===== src/rtl/vend_pkg.sv =====
// Shared coin codes, price, FSM states and coin valuation for the vending controller.
package vend_pkg;

    localparam int unsigned ID_W    = 2;
    localparam int unsigned PRICE_Q = 4;

    localparam logic [1:0] COIN_25   = 2'b00;
    localparam logic [1:0] COIN_50   = 2'b01;
    localparam logic [1:0] COIN_100  = 2'b10;
    localparam logic [1:0] COIN_NONE = 2'b11;

    typedef enum logic [2:0] {
        IDLE,
        COLLECT,
        READY,
        DISPENSE,
        CHANGE,
        REFUND,
        CLEAR
    } state_t;

    // Value of a coin code in quarter-rupee units; no coin is worth nothing.
    function automatic logic [2:0] coin_quarters(input logic [1:0] code);
        logic [2:0] q;
        case (code)
            COIN_25:  q = 3'd1;
            COIN_50:  q = 3'd2;
            COIN_100: q = 3'd4;
            default:  q = 3'd0;
        endcase
        return q;
    endfunction

endpackage


===== src/rtl/vend_stock_bank.sv =====
// Per-product stock counters with reload, restock-to-full, decrement and zero-flag read.
module vend_stock_bank
    import vend_pkg::*;
#(
    parameter int unsigned NUM_PROD   = 4,
    parameter int unsigned STOCK_W    = 4,
    parameter int unsigned INIT_STOCK = 5
) (
    input  logic            clk,
    input  logic            rst_n,
    input  logic            init_en,
    input  logic            dec_en,
    input  logic [ID_W-1:0] dec_id,
    input  logic            restock_en,
    input  logic [ID_W-1:0] restock_id,
    input  logic [ID_W-1:0] rd_id,
    output logic            rd_zero
);

    logic [STOCK_W-1:0] stock_q [NUM_PROD];
    logic [STOCK_W-1:0] stock_d [NUM_PROD];

    // Next stock: reload wins, then restock, then a guarded decrement.
    always_comb begin
        for (int unsigned i = 0; i < NUM_PROD; i++) begin
            stock_d[i] = stock_q[i];
            if (init_en) begin
                stock_d[i] = STOCK_W'(INIT_STOCK);
            end else if (restock_en && restock_id == ID_W'(i)) begin
                stock_d[i] = '1;
            end else if (dec_en && dec_id == ID_W'(i) && stock_q[i] != '0) begin
                stock_d[i] = stock_q[i] - STOCK_W'(1);
            end
        end
    end

    // Zero-flag read; an id beyond the product range reads as empty.
    always_comb begin
        rd_zero = 1'b1;
        for (int unsigned i = 0; i < NUM_PROD; i++) begin
            if (rd_id == ID_W'(i)) begin
                rd_zero = (stock_q[i] == '0);
            end
        end
    end

    // Stock registers.
    always_ff @(posedge clk or negedge rst_n) begin
        if (!rst_n) begin
            for (int unsigned i = 0; i < NUM_PROD; i++) begin
                stock_q[i] <= STOCK_W'(INIT_STOCK);
            end
        end else begin
            stock_q <= stock_d;
        end
    end

endmodule


===== src/rtl/vend_ctrl.sv =====
// Vending sequencer: gates coins into coincol, tracks credit, runs the dispense
// handshake, issues change or refund and clears the collector.
module vend_ctrl
    import vend_pkg::*;
#(
    parameter int unsigned NUM_PROD   = 4,
    parameter int unsigned STOCK_W    = 4,
    parameter int unsigned INIT_STOCK = 5,
    parameter int unsigned TIMEOUT    = 200
) (
    input  logic       clock,
    input  logic       reset,
    input  logic [1:0] coin_in,
    output logic [1:0] coin_out,
    output logic       col_rst,
    input  logic       col_done,
    output logic       coin_reject,
    input  logic       cancel,
    input  logic       sel_valid,
    input  logic [1:0] sel_id,
    output logic       sold_out,
    output logic       disp_req,
    output logic [1:0] disp_id,
    input  logic       disp_ack,
    output logic       change_valid,
    output logic [2:0] change_q,
    input  logic       restock_valid,
    input  logic [1:0] restock_id,
    output logic       busy
);

    localparam int unsigned TMR_W = $clog2(TIMEOUT + 1);

    state_t           state_q, state_d;
    logic [2:0]       credit_q, credit_d;
    logic [TMR_W-1:0] timer_q, timer_d;
    logic [1:0]       disp_id_q, disp_id_d;
    logic             disp_req_q, disp_req_d;
    logic             sold_out_q, sold_out_d;
    logic             change_valid_q, change_valid_d;
    logic [2:0]       chg_amt_q, chg_amt_d;
    logic             col_rst_q, col_rst_d;
    logic             busy_q, busy_d;

    logic gate_open;
    logic coin_acc;
    logic timer_exp;
    logic sel_zero;
    logic dec_en;
    logic restock_en;

    // Coin gate; coin_out is forced idle while reset is held so coincol sees no coin.
    always_comb begin
        gate_open   = (state_q == IDLE || state_q == COLLECT) && !col_done;
        coin_acc    = gate_open && coin_in != COIN_NONE;
        coin_out    = (reset && gate_open) ? coin_in : COIN_NONE;
        coin_reject = reset && !gate_open && coin_in != COIN_NONE;
        timer_exp   = (timer_q == TMR_W'(TIMEOUT));
        restock_en  = restock_valid && state_q == IDLE;
    end

    // Next-state logic and the decrement strobe for the stock bank.
    always_comb begin
        state_d    = state_q;
        disp_id_d  = disp_id_q;
        sold_out_d = 1'b0;
        dec_en     = 1'b0;
        case (state_q)
            IDLE: begin
                if (coin_acc) state_d = COLLECT;
            end
            COLLECT: begin
                if (col_done)                 state_d = READY;
                else if (cancel || timer_exp) state_d = REFUND;
            end
            READY: begin
                if (cancel || timer_exp) begin
                    state_d = REFUND;
                end else if (sel_valid) begin
                    if (sel_zero) begin
                        sold_out_d = 1'b1;
                    end else begin
                        state_d   = DISPENSE;
                        disp_id_d = sel_id;
                    end
                end
            end
            DISPENSE: begin
                if (disp_ack) begin
                    dec_en  = 1'b1;
                    state_d = (credit_q > 3'(PRICE_Q)) ? CHANGE : CLEAR;
                end
            end
            CHANGE:  state_d = CLEAR;
            REFUND:  state_d = CLEAR;
            CLEAR:   state_d = IDLE;
            default: state_d = IDLE;
        endcase
    end

    // Credit and inactivity timer.
    always_comb begin
        credit_d = credit_q;
        if (state_q == CLEAR) begin
            credit_d = '0;
        end else if (coin_acc) begin
            credit_d = credit_q + coin_quarters(coin_in);
        end

        timer_d = timer_q;
        if (((state_d == COLLECT || state_d == READY) && state_d != state_q) || coin_acc) begin
            timer_d = '0;
        end else if ((state_q == COLLECT || state_q == READY) && !timer_exp) begin
            timer_d = timer_q + TMR_W'(1);
        end
    end

    // Registered outputs are decoded from the state being entered so they line up with it.
    always_comb begin
        disp_req_d     = (state_d == DISPENSE);
        col_rst_d      = (state_d == CLEAR);
        busy_d         = (state_d != IDLE);
        change_valid_d = (state_d == CHANGE) || (state_d == REFUND && credit_d != '0);
        chg_amt_d      = '0;
        if (state_d == CHANGE)      chg_amt_d = credit_d - 3'(PRICE_Q);
        else if (state_d == REFUND) chg_amt_d = credit_d;
    end

    // State, credit, timer and output registers.
    always_ff @(posedge clock or negedge reset) begin
        if (!reset) begin
            state_q        <= IDLE;
            credit_q       <= '0;
            timer_q        <= '0;
            disp_id_q      <= '0;
            disp_req_q     <= 1'b0;
            sold_out_q     <= 1'b0;
            change_valid_q <= 1'b0;
            chg_amt_q      <= '0;
            col_rst_q      <= 1'b0;
            busy_q         <= 1'b0;
        end else begin
            state_q        <= state_d;
            credit_q       <= credit_d;
            timer_q        <= timer_d;
            disp_id_q      <= disp_id_d;
            disp_req_q     <= disp_req_d;
            sold_out_q     <= sold_out_d;
            change_valid_q <= change_valid_d;
            chg_amt_q      <= chg_amt_d;
            col_rst_q      <= col_rst_d;
            busy_q         <= busy_d;
        end
    end

    // Holding reset low must also hold the collector in reset.
    assign col_rst      = col_rst_q | ~reset;
    assign disp_req     = disp_req_q;
    assign disp_id      = disp_id_q;
    assign sold_out     = sold_out_q;
    assign change_valid = change_valid_q;
    assign change_q     = chg_amt_q;
    assign busy         = busy_q;

    // The reload port is not needed: reset already restores the initial stock.
    vend_stock_bank #(
        .NUM_PROD   (NUM_PROD),
        .STOCK_W    (STOCK_W),
        .INIT_STOCK (INIT_STOCK)
    ) u_stock (
        .clk        (clock),
        .rst_n      (reset),
        .init_en    (1'b0),
        .dec_en     (dec_en),
        .dec_id     (disp_id_q),
        .restock_en (restock_en),
        .restock_id (restock_id),
        .rd_id      (sel_id),
        .rd_zero    (sel_zero)
    );

endmodule


===== config.mk =====
export PLATFORM = ihp-sg13g2
export DESIGN_NAME = vend_ctrl
export DESIGN_NICKNAME = d
export VERILOG_FILES = /design/src/rtl/vend_pkg.sv /design/src/rtl/vend_stock_bank.sv /design/src/rtl/vend_ctrl.sv
export SDC_FILE = /design/constraint.sdc
export NUM_CORES = 1
export LEC_CHECK = 0
export BUFFER_PORTS_ARGS = -buffer_cell sg13g2_buf_2
export CAP_MARGIN = 40
export CORE_ASPECT_RATIO = 0.7
export CORE_MARGIN = 20
export CORE_UTILIZATION = 25
export DETAILED_ROUTE_END_ITERATION = 10
export PLACE_DENSITY = 0.4
export SKIP_LAST_GASP = 1
export SLEW_MARGIN = 20
export SYNTH_ARGS = -nofsm -noshare
export SYNTH_HDL_FRONTEND = slang
export SYNTH_SLANG_ARGS = --single-unit

===== constraint.sdc =====
create_clock -name clock -period 3.61 [get_ports clock]
set_input_delay 0.361 -clock clock [delete_from_list [all_inputs] [get_ports clock]]
set_output_delay 0.361 -clock clock [all_outputs]
set_load 0.05 [all_outputs]

==> reports/qor.yml <==
global_routing:
  grt_pass1_vias: 1791
  antenna_found_initial: 0
  grt_pass1_wl_mm: 11.2
  grt_max_degree: 9
  metal2_usage_pct: 7.68
  gr-total-overflow: 0
  grtUsagemetal4_pct: 0
  grt_usage_pct: 3.64
  use_metal3_pct: 6.94
  grt-busiest-layer: "Metal2"
die:
  die_h_microns: 145
  initial_core_util_pct: 25.8
  n_tap_cell: 0
  dieArea_sq_um: 27600
  num_io_pins: 26
  coreArea_sq_um: 15300
  rows: 27
  die_width_microns: 190
setup_path:
  crit_path_max_fanout: 8
  rr_startpoint: "timer_q[3]"
  cp.arrival_ps: 2050
  required_ps: 3630
  cp_common_cell: "a221oi_1"
  r2r_slack_ps: 1580
  path_cells: "nor2b_2, nand4_1, a221oi_1, a21oi_1, a221oi_1, nor2_2"
  cpMaxStageDelayCell: "a221oi_1"
  worstRegToRegCells: 6
  end_kind: "flip-flop"
  r2r-end: "timer_q[4]"
  critPathCapture: "timer_q[4]"
  cp-start-kind: "flip-flop"
  path_class: "reg2reg"
  critPathMaxStageDelay_ps: 720
  cp-startpoint: "timer_q[3]"
timing:
  timing.final.crit_share_pct: 56.2
  fin_crit_ps: 2030
  fmax_mhz: 493
  slew_headroom_pct: 64.1
  drv_slew: 0
  tightest_slew_ps: 901
  hold_viol: 0
  fin_skew_ps: 3.12
  drv_fanout: 0
  setup-tns-final_ps: 0
  layout_setup_ws_ps: 1580
  hold_ws_ps: 308
  rsz0062_at_grt: "no"
  finalSetupViolations: 0
logic_synthesis:
  synth_area_per_cell_sq_um: 17.3
  netlist_instances: 228
  netlist-cell-type-count: 32
  yosysMostFrequentCell: "dfrbpq_1"
  yosysWarningCount: 1
  synth_flop_cell: "dfrbpq_1"
  synth_top_cell_by_area: "dfrbpq_1"
  ys_seq_area_share_pct: 49.7
  syn_area_sq_um: 3940
  yosys-top-cells-area: "dfrbpq_1 (50%), nand2b_1 (3.7%), nand2_1 (3.3%)"
  ys_seq_elements: 40
  synth_commonest_cells: "dfrbpq_1 (40), nand2_1 (18), nand2b_1 (16)"
  synth_nets: 241
  synth_top_area_share_pct: 49.7
finish:
  nets: 282
  num_antenna_cells: 0
  syn_to_final_growth_pct: 11.5
  final_cell_count_no_fill: 267
  design_area_sq_um: 4390
  postLayoutCoreUtil_pct: 28.7
  drive_gt1_share_pct: 19.1
power:
  p_seq_share_pct: 54.0
  intPower_mw: 1.16
  total_power_mw: 1.62
  p_sw_share_pct: 28.2
  irDropWorstVdd_mv: 4.21
  combinationalPowerShare_pct: 27.6
  p_sw_mw: 0.456
  p_per_area_nw_per_um2: 369
  leakage_nw: 697
  power_frac_clock_pct: 18.5
run:
  cap_violations: 0
routing:
  drc_errors: 0
  via_count: 1661
  vias_per_cell: 6.22
  wl_per_cell_microns: 26.3
  dr.pass1.iters: 4
  finalWirelength_mm: 7.01
  drt_first_iter_violations: 65
  ant_nets: 0
clock_network:
  clockBufferDepth: 2
  cts_setup_buffers: 0
  cts_tree: "built"
  cts_root_buffer: "buf_8"
  cts_buffers: 9
  ctsHoldBuffers: 0
  htree_levels: 3
  clock-sinks: 40
  cts-resized-gates: 0
  clk_latency_ps: 170
  path_clk_slew_ps: 30
placed_design:
  place_congestion: 0.478
  dpl_cell_area_sq_um: 4180
  post-dp-hpwl_mm: 5.48
  dp_slack_ps: 1540
  place_inst: 258
  io_buffers: 25
run_status:
  status: "finished clean"
worst_hold_path:
  worstHoldPathType: "reg2reg"
[sequential cells by signal, summed over array words and instances (netlist names)]
name             count
change_q             3
disp_req             1
u_stock.stock_q     16
disp_id              2
timer_q              8
change_valid         1
col_rst_q            1
busy                 1
credit_q             3
sold_out             1
state_q              3
[worst min path at each step]
stage                                    from                   to  slack (ps)  depth (start not counted)
after CTS                 u_stock.stock_q[15]  u_stock.stock_q[15]         310                          2
final                     u_stock.stock_q[15]  u_stock.stock_q[15]         310                          2
after floorplan           u_stock.stock_q[11]  u_stock.stock_q[11]         280                          2
after global placement    u_stock.stock_q[15]  u_stock.stock_q[15]         300                          2
after global routing      u_stock.stock_q[15]  u_stock.stock_q[15]         330                          2
after detailed placement  u_stock.stock_q[15]  u_stock.stock_q[15]         300                          2
[power by group through the flow]
stage	Clock [mW]	Combinational [mW]	Sequential, mW
after CTS	0.309	0.454	0.875
after global placement	0	0.455	0.884
after detailed placement	0	0.451	0.879
after floorplan	0	0.321	0.902
final	0.299	0.447	0.874
after global routing	0.323	0.501	0.888
[worst max-delay path, delay by kind of cell (launching register included)]
kind / cells / cell delay (ps)
AND/OR/NAND/NOR: 3 / 470
flip-flops: 1 / 230
AO/OA/AOI/OAI: 3 / 1170
[per-layer routing]
metal	routed length, microns	up-vias
Metal3	3620	6
Metal5	0	-
Metal1	-	900
Metal4	53	0
Metal2	3340	755
[kinds of logic (layout without fill, tap and decap cells)]
| logic type | after synthesis | in the layout | synth area share [%] |
|---|---|---|---|
| buf+inv | 15 | 54 | 2.99 |
| simple gates | 129 | 129 | 32.1 |
| flops | 40 | 40 | 49.7 |
| xor+xnor | 13 | 13 | 4.79 |
| compound gates | 25 | 25 | 6.63 |
| mux | 6 | 6 | 3.78 |
[area by class of cell]
class,count,area (sq um)
clock buffer,9,212
timing repair buffer,34,292
inverter,11,65.3
fill,1042,10900
sequential,40,1960
multi-input combinational,173,1860
[layout by cell type (no fill, tap or decap), types with 2 or more instances in the layout]
master     n
dfrbpq_1  40
buf_2     25
nand2_1   18
nand2b_1  16
nor2_1    15
and2_1    13
inv_1     10
a21oi_1   10
nor2_2     9
nand3b_1   9
nor3_1     9
xnor2_1    9
buf_8      9
buf_1      9
o21ai_1    8
nand3_1    7
and4_1     5
nor2b_1    5
or3_1      5
and3_1     5
nand4_1    4
a221oi_1   4
xor2_1     4
mux2_1     4
nor2b_2    3
mux4_1     2
nor3_2     2
nor4_1     2
a21o_1     2
(Power assumes the default switching activity.)
